$ cat config.mk
export PLATFORM = ihp-sg13g2
export DESIGN_NAME = key_uart_tx
export DESIGN_NICKNAME = d
export VERILOG_FILES = /design/src/rtl/key_tx_pkg.sv /design/src/rtl/key_strobe_sync.sv /design/src/rtl/key_uart_tx.sv
export SDC_FILE = /design/constraint.sdc
export NUM_CORES = 1
export LEC_CHECK = 0
export BUFFER_PORTS_ARGS = -buffer_cell sg13g2_buf_2
export CAP_MARGIN = 20
export CORE_MARGIN = 22
export CORE_UTILIZATION = 50
export CTS_CLUSTER_DIAMETER = 80
export CTS_CLUSTER_SIZE = 7
export DETAILED_ROUTE_END_ITERATION = 6
export PLACE_DENSITY = 0.82
export SLEW_MARGIN = 20
export SYNTH_ARGS = -nofsm -noshare
export SYNTH_HDL_FRONTEND = slang
export SYNTH_SLANG_ARGS = --single-unit
$ cat constraint.sdc
create_clock -name hz100 -period 1.42 [get_ports hz100]
set_clock_uncertainty 0.1 [all_clocks]
set_input_delay 0.284 -clock hz100 [delete_from_list [all_inputs] [get_ports hz100]]
set_output_delay 0.284 -clock hz100 [all_outputs]
set_load 0.005 [all_outputs]
$ cat src/rtl/key_tx_pkg.sv
// Shared state encoding, ASCII constants and nibble-to-hex helper for the keypad UART path.
package key_tx_pkg;

    typedef enum logic [1:0] {
        IDLE  = 2'd0,
        SETUP = 2'd1,
        PULSE = 2'd2,
        HOLD  = 2'd3
    } tx_state_t;

    localparam logic [7:0] ASCII_CR = 8'h0D;
    localparam logic [7:0] ASCII_LF = 8'h0A;

    function automatic logic [7:0] hex2ascii(input logic [3:0] nib);
        logic [7:0] chr;
        if (nib < 4'd10) begin
            chr = 8'h30 + {4'h0, nib};
        end else begin
            chr = 8'h37 + {4'h0, nib};
        end
        return chr;
    endfunction

endpackage

$ cat src/rtl/key_strobe_sync.sv
// Brings the keypad strobe/code pair into the clock domain and emits a one-cycle
// push pulse, with the matching synchronized code, on each rising strobe edge.
module key_strobe_sync (
    input  logic       clk,
    input  logic       rst_n,
    input  logic       strobe,
    input  logic [3:0] code,
    output logic       push,
    output logic [3:0] code_out
);

    logic [4:0] meta_r;
    logic [4:0] sync_r;
    logic       prev_r;
    logic       push_r;
    logic [3:0] code_r;

    // Two-flop synchronizer followed by a registered rising-edge detector.
    always_ff @(posedge clk or negedge rst_n) begin
        if (!rst_n) begin
            meta_r <= 5'h00;
            sync_r <= 5'h00;
            prev_r <= 1'b0;
            push_r <= 1'b0;
            code_r <= 4'h0;
        end else begin
            meta_r <= {strobe, code};
            sync_r <= meta_r;
            prev_r <= sync_r[4];
            push_r <= sync_r[4] & ~prev_r;
            code_r <= sync_r[3:0];
        end
    end

    assign push     = push_r;
    assign code_out = code_r;

endmodule

$ cat src/rtl/key_uart_tx.sv
// Keypad transmit path: queues key presses in a FIFO and sends each as an ASCII hex
// character over the txdata/txclk/txready handshake. KEY_UART_TX_CRLF_EN appends CR LF.
module key_uart_tx
    import key_tx_pkg::*;
#(
    parameter int DEPTH = 4
) (
    input  logic                   hz100,
    input  logic                   reset,
    input  logic [3:0]             code,
    input  logic                   strobe,
    input  logic                   txready,
    output logic [7:0]             txdata,
    output logic                   txclk,
    output logic                   busy,
    output logic                   overflow,
    output logic [$clog2(DEPTH):0] count
);

    localparam int PW = $clog2(DEPTH);
    localparam int CW = PW + 1;
    localparam logic [CW-1:0] FULL_C = CW'(DEPTH);

    logic          push_s;
    logic [3:0]    sync_code_s;

    logic [3:0]    mem_r [DEPTH];
    logic [PW-1:0] wr_ptr_r;
    logic [PW-1:0] rd_ptr_r;
    logic [CW-1:0] count_r;
    logic [CW-1:0] count_nxt_s;
    logic          overflow_r;
    logic          ovf_nxt_s;
    logic          full_s;
    logic          wr_en_s;
    logic          pop_s;
    logic [3:0]    head_s;

    tx_state_t     state_r;
    tx_state_t     state_nxt_s;
    logic [7:0]    txdata_r;
    logic [7:0]    txdata_nxt_s;
    logic          txclk_r;
    logic          busy_r;
    logic          busy_nxt_s;
    logic          start_s;

`ifdef KEY_UART_TX_CRLF_EN
    logic [1:0]    idx_r;
    logic [1:0]    idx_nxt_s;
`endif

    key_strobe_sync u_sync (
        .clk      (hz100),
        .rst_n    (reset),
        .strobe   (strobe),
        .code     (code),
        .push     (push_s),
        .code_out (sync_code_s)
    );

    assign head_s = mem_r[rd_ptr_r];

    // FIFO bookkeeping; a pop in the same cycle frees the slot a full-FIFO push needs.
    always_comb begin
        full_s    = (count_r == FULL_C);
        wr_en_s   = push_s && (!full_s || pop_s);
        ovf_nxt_s = overflow_r | (push_s && full_s && !pop_s);
        case ({wr_en_s, pop_s})
            2'b10:   count_nxt_s = count_r + CW'(1);
            2'b01:   count_nxt_s = count_r - CW'(1);
            default: count_nxt_s = count_r;
        endcase
    end

    // FIFO storage, pointers, occupancy and sticky overflow flag.
    always_ff @(posedge hz100 or negedge reset) begin
        if (!reset) begin
            for (int i = 0; i < DEPTH; i++) begin
                mem_r[i] <= 4'h0;
            end
            wr_ptr_r   <= {PW{1'b0}};
            rd_ptr_r   <= {PW{1'b0}};
            count_r    <= {CW{1'b0}};
            overflow_r <= 1'b0;
        end else begin
            if (wr_en_s) begin
                mem_r[wr_ptr_r] <= sync_code_s;
                wr_ptr_r        <= wr_ptr_r + PW'(1);
            end
            if (pop_s) begin
                rd_ptr_r <= rd_ptr_r + PW'(1);
            end
            count_r    <= count_nxt_s;
            overflow_r <= ovf_nxt_s;
        end
    end

    // Start condition and next-cycle busy flag.
    always_comb begin
`ifdef KEY_UART_TX_CRLF_EN
        start_s    = txready && ((count_r != {CW{1'b0}}) || (idx_r != 2'd0));
        busy_nxt_s = (state_nxt_s != IDLE) || (count_nxt_s != {CW{1'b0}}) || (idx_nxt_s != 2'd0);
`else
        start_s    = txready && (count_r != {CW{1'b0}});
        busy_nxt_s = (state_nxt_s != IDLE) || (count_nxt_s != {CW{1'b0}});
`endif
    end

    // Transmit FSM next-state and data selection.
    always_comb begin
        state_nxt_s  = state_r;
        txdata_nxt_s = txdata_r;
        pop_s        = 1'b0;
`ifdef KEY_UART_TX_CRLF_EN
        idx_nxt_s    = idx_r;
`endif
        case (state_r)
            IDLE: begin
                if (start_s) begin
                    state_nxt_s = SETUP;
                end else begin
                    state_nxt_s = IDLE;
                end
            end
            SETUP: begin
                state_nxt_s = PULSE;
`ifdef KEY_UART_TX_CRLF_EN
                case (idx_r)
                    2'd0: begin
                        pop_s        = 1'b1;
                        txdata_nxt_s = hex2ascii(head_s);
                    end
                    2'd1:    txdata_nxt_s = ASCII_CR;
                    default: txdata_nxt_s = ASCII_LF;
                endcase
`else
                pop_s        = 1'b1;
                txdata_nxt_s = hex2ascii(head_s);
`endif
            end
            PULSE: begin
                state_nxt_s = HOLD;
            end
            HOLD: begin
                if (!txready) begin
                    state_nxt_s = IDLE;
`ifdef KEY_UART_TX_CRLF_EN
                    if (idx_r == 2'd2) begin
                        idx_nxt_s = 2'd0;
                    end else begin
                        idx_nxt_s = idx_r + 2'd1;
                    end
`endif
                end else begin
                    state_nxt_s = HOLD;
                end
            end
            default: begin
                state_nxt_s = IDLE;
            end
        endcase
    end

    // FSM state and registered UART-facing outputs; txclk is high only in PULSE.
    always_ff @(posedge hz100 or negedge reset) begin
        if (!reset) begin
            state_r  <= IDLE;
            txdata_r <= 8'h00;
            txclk_r  <= 1'b0;
            busy_r   <= 1'b0;
        end else begin
            state_r  <= state_nxt_s;
            txdata_r <= txdata_nxt_s;
            txclk_r  <= (state_nxt_s == PULSE);
            busy_r   <= busy_nxt_s;
        end
    end

`ifdef KEY_UART_TX_CRLF_EN
    // Byte index within the current entry: hex char, CR, LF.
    always_ff @(posedge hz100 or negedge reset) begin
        if (!reset) begin
            idx_r <= 2'd0;
        end else begin
            idx_r <= idx_nxt_s;
        end
    end
`endif

    assign txdata   = txdata_r;
    assign txclk    = txclk_r;
    assign busy     = busy_r;
    assign overflow = overflow_r;
    assign count    = count_r;

endmodule

==> results of run 1 <==
[power groups by stage]
stage               registers (W)  clock network [W]  logic (W)
global route              0.00281           0.000588    0.00108
finish                    0.00276           0.000531   0.000981
CTS                       0.00277           0.000550   0.000993
floorplan                 0.00269                  0   0.000784
detailed placement        0.00279                  0   0.000982
global placement          0.00277                  0   0.000941
[through the flow]
step	worst slack [ns]	instance area (um^2)	utilization, %	hold slack, ns	instances
6_report	0.125	3980	56.7	0.0425	183
3_5_place_dp	0.163	3820	54.4	0.0855	168
5_1_grt	0.0340	3980	56.7	0.0177	183
3_3_place_gp	0.204	3820	54.4	0.0851	168
4_1_cts	0.147	3980	56.7	0.0334	183
2_1_floorplan	0.297	3590	-	0.0836	140
[worst max-delay path, stage by stage, from the launching register on]
cell and delay [ns]:
dfrbpq_1 0.23, nor2_1 0.14, nand3_1 0.24, nand4_1 0.11, buf_1 0.16, mux2_1 0.19
[layer usage]
metal,vias to the layer above,GRT usage [%],wire length [um]
Metal1,613,-,-
Metal2,488,10.6,2470
Metal3,8,6.84,2090
Metal4,0,0,18
Metal5,-,0,0
[cells in the final DEF, fill, tap and decap left out]
master,instances
dfrbpq_1,50
buf_2,24
mux2_1,19
buf_1,11
inv_1,10
buf_4,9
xnor2_1,6
o21ai_1,6
nand4_1,6
nor2b_1,5
nor2_1,5
a21oi_1,5
nand2_1,5
nand2b_1,4
mux4_1,4
nor3_1,3
nand3_1,3
a21o_1,2
and2_1,1
a22oi_1,1
or3_1,1
nand3b_1,1
xor2_1,1
tielo,1
[sequential cells by signal, indices dropped and copies added, names as in the netlist, 2 cells and up]
name	count
state_r	2
count	3
u_sync.sync_r	5
wr_ptr_r	2
rd_ptr_r	2
u_sync.meta_r	5
mem_r	16
u_sync.code_out	4
txdata	6
[worst min-delay path by stage]
stage	endpoint	start	cells after the start	slack (ns)
after floorplan	u_sync.code_out[0]	u_sync.sync_r[0]	0	0.08
after global placement	u_sync.code_out[3]	u_sync.sync_r[3]	0	0.09
after detailed placement	u_sync.code_out[0]	u_sync.sync_r[0]	0	0.09
after CTS	u_sync.meta_r[4]	strobe	1	0.03
after global routing	u_sync.meta_r[1]	code[1]	1	0.02
final	u_sync.meta_r[4]	strobe	1	0.04
[final cells by class]
cell class | instances | area share, %
Clock buffer | 9 | 3.28
Inverter | 4 | 0.547
Tie cell | 1 | 0.182
Clock inverter | 6 | 0.820
Timing Repair Buffer | 35 | 7.47
Multi-Input combinational cell | 78 | 26.2
Sequential cell | 50 | 61.5
[logic make-up (layout without fill, tap and decap cells)]
kind of cell | count (synthesis) | in the layout | share of synthesized area (%)
simple gates | 34 | 34 | 8.59
buf+inv | 11 | 54 | 2.48
other cells | 1 | 1 | 0.202
mux | 23 | 23 | 13.9
xor+xnor | 7 | 7 | 2.83
flops | 50 | 50 | 68.3
compound gates | 14 | 14 | 3.79
==> summary.md, run 1 <==
| Metric | Value |
|---|---|
| Most frequent cell after synthesis | dfrbpq_1 |
| Crit path max fanout | 7 |
| Routed wire length | 4580 um |
| Count of final hold-check violations | 0 |
| Site Rows | 22 |
| Number of max-capacitance violations reported | 0 |
| Post-route fraction of the period consumed by the critical path | between 90 and 100% |
| Post-CTS setup buffers | 0 |
| Global Route Usage Sum | 4.24% |
| Layout overhead on the synthesized area | 11.0% |
| Io pins | 22 |
| Final Max Tran Viols | 0 |
| Gp weighted congestion | between 0.4 and 0.5 |
| Net switching share of the total power | a little over a fifth |
| Last element of the critical path | mem_r[2] |
| NetSw | ~0.00092 W |
| Max-fanout violation count | 0 |
| Post-Syn Instances | 140 |
| Final antenna-violating net count | 0 |
| Nets@finish | 187 |
| Number of failing setup endpoints in the final timing report | 0 |
| 1st-pass router iterations | 4 |
| Top FF cell, synth | dfrbpq_1 |
| Worst-case reg-to-reg path depth | 5 |
| Starting utilization of the core area | 51.1% |
| Total Negative Setup Slacks | 0 ns |
| Register-to-Register Setup Slack | 0.13 ns |
| Clock tree sinks | 50 |
| Achievable frequency | approximately 770 MHz |
| Setup repair after global routing missed its margin | false |
| Synth Area per Inst | around 26 um^2 |
| Vias | approximately 1,100 |
| Slew at the pin closest to its max-slew limit | approximately 0.24 ns |
| Average wire per standard cell | 25.0 um |
| Clock transition time at the flip-flop clock pins of the worst setup and hold paths | approximately 0.05 ns |
| Post-DP HPWL | 3520 um |
| CP Capture Type | flip-flop |
| Sequential cell area fraction in the yosys report | 68.3% |
| Startpoint of the worst setup timing path | count[1] |
| Worst ir drop on vdd | ~0.0064 V |
| Proportion of netlist area held by the largest area contributor | slightly below 70% |
| Total internal power | ~0.0034 W |
| Clock tree from TritonCTS | built |
| Number of resized instances in the post-cts repair step | 0 |
| Area taken by flip-flops and latches | 0.00245 mm^2 |
| Min Clock Period, post-route | between 1 and 1.5 ns |
| Layout filler cell count | about 350 |
| Clock root buffer | buf_4 |
| Standby leakage power | between 200 and 250 nW |
| Clk network pwr share | 12.4% |
| Count of state elements after synthesis | 50 |
| Power density of the placed cells | 1070 mW/mm^2 |
| H-tree levels | 3 |
| Number of DRC markers in iteration 0 | 46 |
| Kind of path behind the tightest hold check | input port to flip-flop |
| Top post-synthesis cells by count | 50 x dfrbpq_1, 19 x mux2_1, 6 x nand4_1, 6 x o21ai_1, 6 x xnor2_1 |
| Proportion of layout cells with a drive suffix above 1 | a little under a fifth |
| Largest net degree at the start of global routing | 9 |
| Headroom to the max-slew limit | around nine tenths |
| Vertical die dimension | about 130 um |
| Die boundary width | about 130 um |
| Crit Path Class | flip-flop to flip-flop |
| Syn_nets | around 150 |
| Crit Reg-Reg Endpoint | mem_r[2] |
| Launch instance of the worst register-to-register path | count[1] |
| Die Outline Area | 0.0166 mm^2 |
| Outcome | completed |
| First-pass GRT wire length | approximately 7600 um |
| Combined area of the multi-input logic cells | approximately 0.0010 mm^2 |
| Avg Vias per Cell | 6.06 |
| Cell taking the most area after synthesis | dfrbpq_1 |
| Clock latency of the later-clocked register in the worst-skew pair | 0.22 ns |
| Required time at the endpoint of the critical path | between 1 and 1.5 ns |
| Placeable core region | between 0.007 and 0.008 mm^2 |
| Critical path arrival | approximately 1.3 ns |
| Startpoint type of the worst setup path | flip-flop |
| Synth area leaders | dfrbpq_1 68%, mux2_1 9.6%, mux4_1 4.2% |
| DRC Markers | 0 |
| Overall overflow remaining after global route | 0 |
| Warning count from the yosys run | 1 |
| Synthesized area | 0.00359 mm^2 |
| Well tap count | 0 |
| Part of the power in registers | 64.6% |
| Share of power burned in combinational logic | between 20% and 30% |
| ANT cells | 0 |
| Maximum clock path buffer count | 2 |
| # port buffers | 20 |
| Distinct cell type count after synthesis | 24 |
| Vias in the first global route | roughly 1,200 |
| Sum of internal, switching and leakage power | 0.00427 W |
| Initial antenna violation count | 0 |
| Count of hold-fix buffers inserted at cts | 0 |
| Number of buffers created by CTS | 9 |
No activity file was read; power rests on OpenSTA's default activity.
==> inputs of run 2 (changes only) <==
--- a/config.mk
+++ b/config.mk
@@ -9,9 +9,11 @@
 export CAP_MARGIN = 20
 export CORE_MARGIN = 22
 export CORE_UTILIZATION = 50
+export CTS_BUF_LIST = sg13g2_buf_8
 export CTS_CLUSTER_DIAMETER = 80
 export CTS_CLUSTER_SIZE = 7
 export DETAILED_ROUTE_END_ITERATION = 6
+export HOLD_SLACK_MARGIN = 0.15
 export PLACE_DENSITY = 0.82
 export SLEW_MARGIN = 20
 export SYNTH_ARGS = -nofsm -noshare
==> run 2 against run 1 <==
Effect of this change:
- global-route usage is 0.36 points higher
- clock power increased by 52%
- design area increased by 8.6%
- critical path depth unchanged
- die area did not move
- power rose by 7.6%
- worst hold slack improved by 0.13 ns
- non-clock buffer count increased by 16
- first-iteration DRC count unchanged
- core utilization is 4.9 points higher
- register-to-register slack improved by 0.02 ns
- largest power group unchanged
==> summary.md, run 2 (same netlist as run 1, synthesis figures left out) <==
| Metric | Value |
|---|---|
| Final antenna-violating net count | 0 (unchanged) |
| DRC Markers | 0 (unchanged) |
| ANT cells | 0 (unchanged) |
| Global Route Usage Sum | 4.60% (+0.36 points) |
| Die boundary width | 129 um (unchanged) |
| Number of max-capacitance violations reported | 0 (unchanged) |
| Setup repair after global routing missed its margin | false |
| Number of DRC markers in iteration 0 | 46 (unchanged) |
| Post-DP HPWL | 3520 um (unchanged) |
| H-tree levels | 3 (unchanged) |
| Total Negative Setup Slacks | 0 ns (unchanged) |
| Largest net degree at the start of global routing | 9 (unchanged) |
| Vertical die dimension | 129 um (unchanged) |
| Clock transition time at the flip-flop clock pins of the worst setup and hold paths | 0.03 ns (-0.02 ns) |
| Max reg flops | 16 (unchanged) |
| Proportion of layout cells with a drive suffix above 1 | 16.6% (-1.4 points) |
| Max-fanout violation count | 0 (unchanged) |
| Crit Path Class | flip-flop to flip-flop |
| Power density of the placed cells | 1060 mW/mm^2 (-0.97%) |
| Vias | 1,151 (+3.8%) |
| Starting utilization of the core area | 51.1% (unchanged) |
| Vias in the first global route | 1,247 (+5.2%) |
| Post-route fraction of the period consumed by the critical path | 90.1% (-1.1 points) |
| Most common library cell in the layout ignoring fill and taps | dfrbpq_1 |
| Layout filler cell count | 335 (-5.4%) |
| # port buffers | 20 (unchanged) |
| Site Rows | 22 (unchanged) |
| Outcome | completed |
| Final Max Tran Viols | 0 (unchanged) |
| Io pins | 22 (unchanged) |
| Layout overhead on the synthesized area | 20.5% |
| Combined area of the multi-input logic cells | 0.00104 mm^2 (unchanged) |
| Clock latency of the later-clocked register in the worst-skew pair | 0.17 ns (-0.05 ns) |
| CP Capture Type | flip-flop |
| First-pass GRT wire length | 8110 um (+6.8%) |
| Placeable core region | 0.00703 mm^2 (unchanged) |
| Headroom to the max-slew limit | 90.2% (-0.21 points) |
| Reg with most FFs | mem_r |
| Clock tree from TritonCTS | built |
| Maximum clock path buffer count | 2 (unchanged) |
| Number of buffers created by CTS | 9 (unchanged) |
| Min Clock Period, post-route | 1.28 ns (-0.0158 ns) |
| Slew at the pin closest to its max-slew limit | 0.246 ns (+0.00534 ns) |
| Crit path max fanout | 7 (unchanged) |
| Commonest cells after routing, fill and taps aside | 50 x dfrbpq_1, 24 x buf_2, 19 x mux2_1 |
| Kind of path behind the tightest hold check | flip-flop to flip-flop |
| Nets@finish | 203 (+8.6%) |
| Achievable frequency | 782 MHz (+1.2%) |
| Count of final hold-check violations | 0 (unchanged) |
| Final std cells w/o fill | 199 (+8.7%) |
| Avg Vias per Cell | 5.78 (-4.6%) |
| Well tap count | 0 (unchanged) |
| Critical path arrival | 1.23 ns (-0.07 ns) |
| Post-CTS setup buffers | 0 (unchanged) |
| Overall overflow remaining after global route | 0 (unchanged) |
| Startpoint type of the worst setup path | flip-flop |
| Gp weighted congestion | 0.487 (unchanged) |
| Clock root buffer | buf_8 |
| Required time at the endpoint of the critical path | 1.37 ns (-0.06 ns) |
| Number of failing setup endpoints in the final timing report | 0 (unchanged) |
| Count of hold-fix buffers inserted at cts | 16 (+16) |
| Clock tree sinks | 50 (unchanged) |
| Total placed cells including tap cells | 168 (unchanged) |
| Routed wire length | 4890 um (+6.9%) |
| Area taken by flip-flops and latches | 0.00245 mm^2 (unchanged) |
| 1st-pass router iterations | 4 (unchanged) |
| Initial antenna violation count | 0 (unchanged) |
| Average wire per standard cell | 24.6 um (-1.6%) |
| Number of resized instances in the post-cts repair step | 0 (unchanged) |
| Die Outline Area | 0.0166 mm^2 (unchanged) |
| Standby leakage power | 200 nW (-6.3%) |
| Worst ir drop on vdd | 0.00473 V (-26%) |
run 2: cell count changes in the layout (fill, tap and decap cells not counted), sizes merged:
cell and change:
dlygate4sd3 +16
run 2: through the flow:
| step | instance area (um^2) | worst slack (ns) | hold slack (ns) | util (%) | total power (W) |
|---|---|---|---|---|---|
| after floorplan | 3590 | 0.297 | 0.0836 | - | 0.00348 |
| after global placement | 3820 | 0.204 | 0.0851 | 54.4 | 0.00371 |
| after detailed placement | 3820 | 0.163 | 0.0855 | 54.4 | 0.00377 |
| after CTS | 4330 | 0.150 | 0.175 | 61.6 | 0.00464 |
| after global routing | 4330 | 0.0406 | 0.184 | 61.6 | 0.00480 |
| final | 4330 | 0.141 | 0.169 | 61.6 | 0.00460 |
run 2: path summary, 6_finish.rpt:
check | from | to | slack (ns) | cells past startpoint
max in group asynchronous | reset | mem_r[1] | 0.63 | 3
min in group asynchronous | reset | u_sync.meta_r[3] | 0.24 | 1
worst max-delay path | count[1] | mem_r[2] | 0.14 | 5
worst min-delay path | u_sync.sync_r[4] | u_sync.push | 0.17 | 1
worst max register to register | count[1] | mem_r[2] | 0.14 | 5
worst min register to register | u_sync.sync_r[4] | u_sync.push | 0.17 | 1
run 2: where the power goes:
part | switching (W) | internal, W | total [W]
sequential | 0.000250 | 0.00253 | 0.00278
combinational | 0.000398 | 0.000612 | 0.00101
clock | 0.000329 | 0.000478 | 0.000808
total | 0.000977 | 0.00362 | 0.00460
run 2: cell type report:
class                   count  area share, %
repair buffers             51           12.9
inverters                   4          0.503
clock buffers               9           4.91
tie cells                   1          0.168
multi-input cells          78           24.1
flip-flops and latches     50           56.6
clock inverters             6          0.755
run 2: critical path, stage by stage, from the launching register on:
cell      delay [ns]
dfrbpq_1        0.22
nor2_1          0.14
nand3_1         0.24
nand4_1         0.11
buf_1           0.16
mux2_1          0.20
run 2: metal layers:
layer	vias to the layer above	track usage, %	wire, um
Metal5	-	0	0
Metal1	647	-	-
Metal2	492	12.2	2720
Metal4	0	0	48
Metal3	12	6.90	2120
==> inputs of run 3 (changes only) <==
--- a/config.mk
+++ b/config.mk
@@ -9,7 +9,7 @@
 export CAP_MARGIN = 20
 export CORE_MARGIN = 22
 export CORE_UTILIZATION = 50
-export CTS_BUF_LIST = sg13g2_buf_8
+export CTS_BUF_LIST = sg13g2_buf_2
 export CTS_CLUSTER_DIAMETER = 80
 export CTS_CLUSTER_SIZE = 7
 export DETAILED_ROUTE_END_ITERATION = 6
==> run 3 against run 2 <==
Effect of this change:
- routed wire length up 1.0%
- critical path depth unchanged
- register-to-register slack worse by 0.02 ns
- flip-flop and latch count unchanged
- combinational power about the same
- power down 8.9%
- global-route usage about the same
- critical path type unchanged
==> summary.md, run 3 (same netlist as run 1, synthesis figures left out) <==
| Metric | Value |
|---|---|
| # port buffers | 20 (unchanged) |
| Largest net degree at the start of global routing | 9 (unchanged) |
| DRC Markers | 0 (unchanged) |
| Setup repair after global routing missed its margin | false |
| Average wire per standard cell | 24.6 um (about the same) |
| Number of failing setup endpoints in the final timing report | 0 (unchanged) |
| Startpoint type of the worst setup path | flip-flop |
| Well tap count | 0 (unchanged) |
| Gp weighted congestion | 0.487 (unchanged) |
| Worst-case reg-to-reg path depth | 5 (unchanged) |
| Vias in the first global route | 1,247 (unchanged) |
| Number of DRC markers in iteration 0 | 51 (+11%) |
| Starting utilization of the core area | 51.1% (unchanged) |
| Kind of path behind the tightest hold check | flip-flop to flip-flop |
| Most common library cell in the layout ignoring fill and taps | dfrbpq_1 |
| Critical path arrival | 1.34 ns (+0.11 ns) |
| Total Negative Setup Slacks | 0 ns (unchanged) |
| Avg Vias per Cell | 5.81 (+0.47%) |
| H-tree levels | 3 (unchanged) |
| Initial antenna violation count | 0 (unchanged) |
| Count of final hold-check violations | 0 (unchanged) |
| Die boundary width | 129 um (unchanged) |
| Worst ir drop on vdd | 0.00461 V (-2.4%) |
| Vertical die dimension | 129 um (unchanged) |
| Reg with most FFs | mem_r |
| Max reg flops | 16 (unchanged) |
| Vias | 1,168 (+1.5%) |
| Min Clock Period, post-route | 1.30 ns (+0.0176 ns) |
| Max-fanout violation count | 0 (unchanged) |
| Register-to-Register Setup Slack | 0.12 ns (-0.02 ns) |
| Site Rows | 22 (unchanged) |
| Nets@finish | 205 (+0.99%) |
| ANT cells | 0 (unchanged) |
| Headroom to the max-slew limit | 90.4% (+0.25 points) |
| Clock root buffer | buf_2 |
| Achievable frequency | 771 MHz (-1.4%) |
| Final Max Tran Viols | 0 (unchanged) |
| Crit Path Class | flip-flop to flip-flop |
| Die Outline Area | 0.0166 mm^2 (unchanged) |
| Placeable core region | 0.00703 mm^2 (unchanged) |
| Outcome | completed |
| Number of max-capacitance violations reported | 0 (unchanged) |
| Crit path max fanout | 7 (unchanged) |
| Commonest cells after routing, fill and taps aside | 50 x dfrbpq_1, 33 x buf_2, 19 x mux2_1 |
| Number of buffers created by CTS | 9 (unchanged) |
| Post-route fraction of the period consumed by the critical path | 91.3% (+1.2 points) |
| Maximum clock path buffer count | 2 (unchanged) |
| Power density of the placed cells | 990 mW/mm^2 (-6.8%) |
| Hold Path Stages | 1 (unchanged) |
| Clock tree sinks | 50 (unchanged) |
| Slew at the pin closest to its max-slew limit | 0.240 ns (-0.00635 ns) |
| 1st-pass router iterations | 4 (unchanged) |
| Clock transition time at the flip-flop clock pins of the worst setup and hold paths | 0.07 ns (+0.04 ns) |
| Smallest hold slack | 0.184 ns (+0.0146 ns) |
| Crit Reg-Reg Endpoint | mem_r[2] |
| Hold endpoint | u_sync.push |
| CP Capture Type | flip-flop |
| Routed wire length | 4940 um (+1.0%) |
| Overall overflow remaining after global route | 0 (unchanged) |
| Total placed cells including tap cells | 168 (unchanged) |
| Io pins | 22 (unchanged) |
| First-pass GRT wire length | 8110 um (unchanged) |
| Standby leakage power | 201 nW (+0.47%) |
| Post-DP HPWL | 3520 um (unchanged) |
| Required time at the endpoint of the critical path | 1.46 ns (+0.09 ns) |
| Final std cells w/o fill | 201 (+1.0%) |
| Final antenna-violating net count | 0 (unchanged) |
| Smallest setup slack after layout | 0.124 ns (-0.0176 ns) |
| Clock latency of the later-clocked register in the worst-skew pair | 0.26 ns (+0.09 ns) |
| Launch instance of the worst register-to-register path | count[1] |
| Layout overhead on the synthesized area | 17.8% |
| HP Start | u_sync.sync_r[4] |
| Global Route Usage Sum | 4.61% (+0.0063 points) |
| Proportion of layout cells with a drive suffix above 1 | 16.4% (-0.17 points) |
| Clock tree from TritonCTS | built |
| Post-Place Setup Slack | 0.163 ns (unchanged) |
-- run 3: what timing repair did --
item                                   CTS  global route
resized for setup                        0             0
setup buffers                            0             0
endpoints found under the hold margin   18             4
hold buffers                            17             1
setup endpoints to repair                0             0
-- run 3: layout make-up --
type / instances / area, um^2
Inverter: 4 / 21.8
Fill cell: 347 / 2800
Sequential cell: 50 / 2450
Clock inverter: 6 / 32.7
Timing Repair Buffer: 53 / 591
Clock buffer: 9 / 81.6
Tie cell: 1 / 7.26
Multi-Input combinational cell: 78 / 1040
-- run 3: report_power, final --
| part | internal (W) | total (W) | switching (W) |
|---|---|---|---|
| clock network | 0.000138 | 0.000419 | 0.000280 |
| logic | 0.000615 | 0.00101 | 0.000399 |
| registers | 0.00251 | 0.00275 | 0.000247 |
| total | 0.00326 | 0.00419 | 0.000926 |
-- run 3: per-stage QoR --
step	power, W	area, um^2	util (%)
finish	0.00419	4230	60.2
global route	0.00438	4230	60.2
CTS	0.00421	4210	59.9
detailed placement	0.00377	3820	54.4
global placement	0.00371	3820	54.4
floorplan	0.00348	3590	-
-- run 3: worst max-delay path by stage --
stage	slack (ns)	endpoint	depth (start not counted)	start
after floorplan	0.30	txdata[1]	5	rd_ptr_r[0]
after global placement	0.20	txdata[0]	4	rd_ptr_r[0]
after detailed placement	0.16	txdata[0]	4	rd_ptr_r[0]
after CTS	0.14	mem_r[2]	5	count[1]
after global routing	0.04	mem_r[2]	5	count[1]
final	0.12	mem_r[2]	5	count[1]
-- run 3: metal layers --
layer,up-vias,routed length (um),global-route usage [%]
Metal5,-,0,0
Metal4,0,39,0
Metal3,15,2160,7.16
Metal2,506,2740,11.9
Metal1,647,-,-
-- run 3: worst max-delay path, cell delays in order (launching register included) --
cell      delay [ns]
dfrbpq_1        0.25
nor2_1          0.14
nand3_1         0.24
nand4_1         0.11
buf_1           0.16
mux2_1          0.20
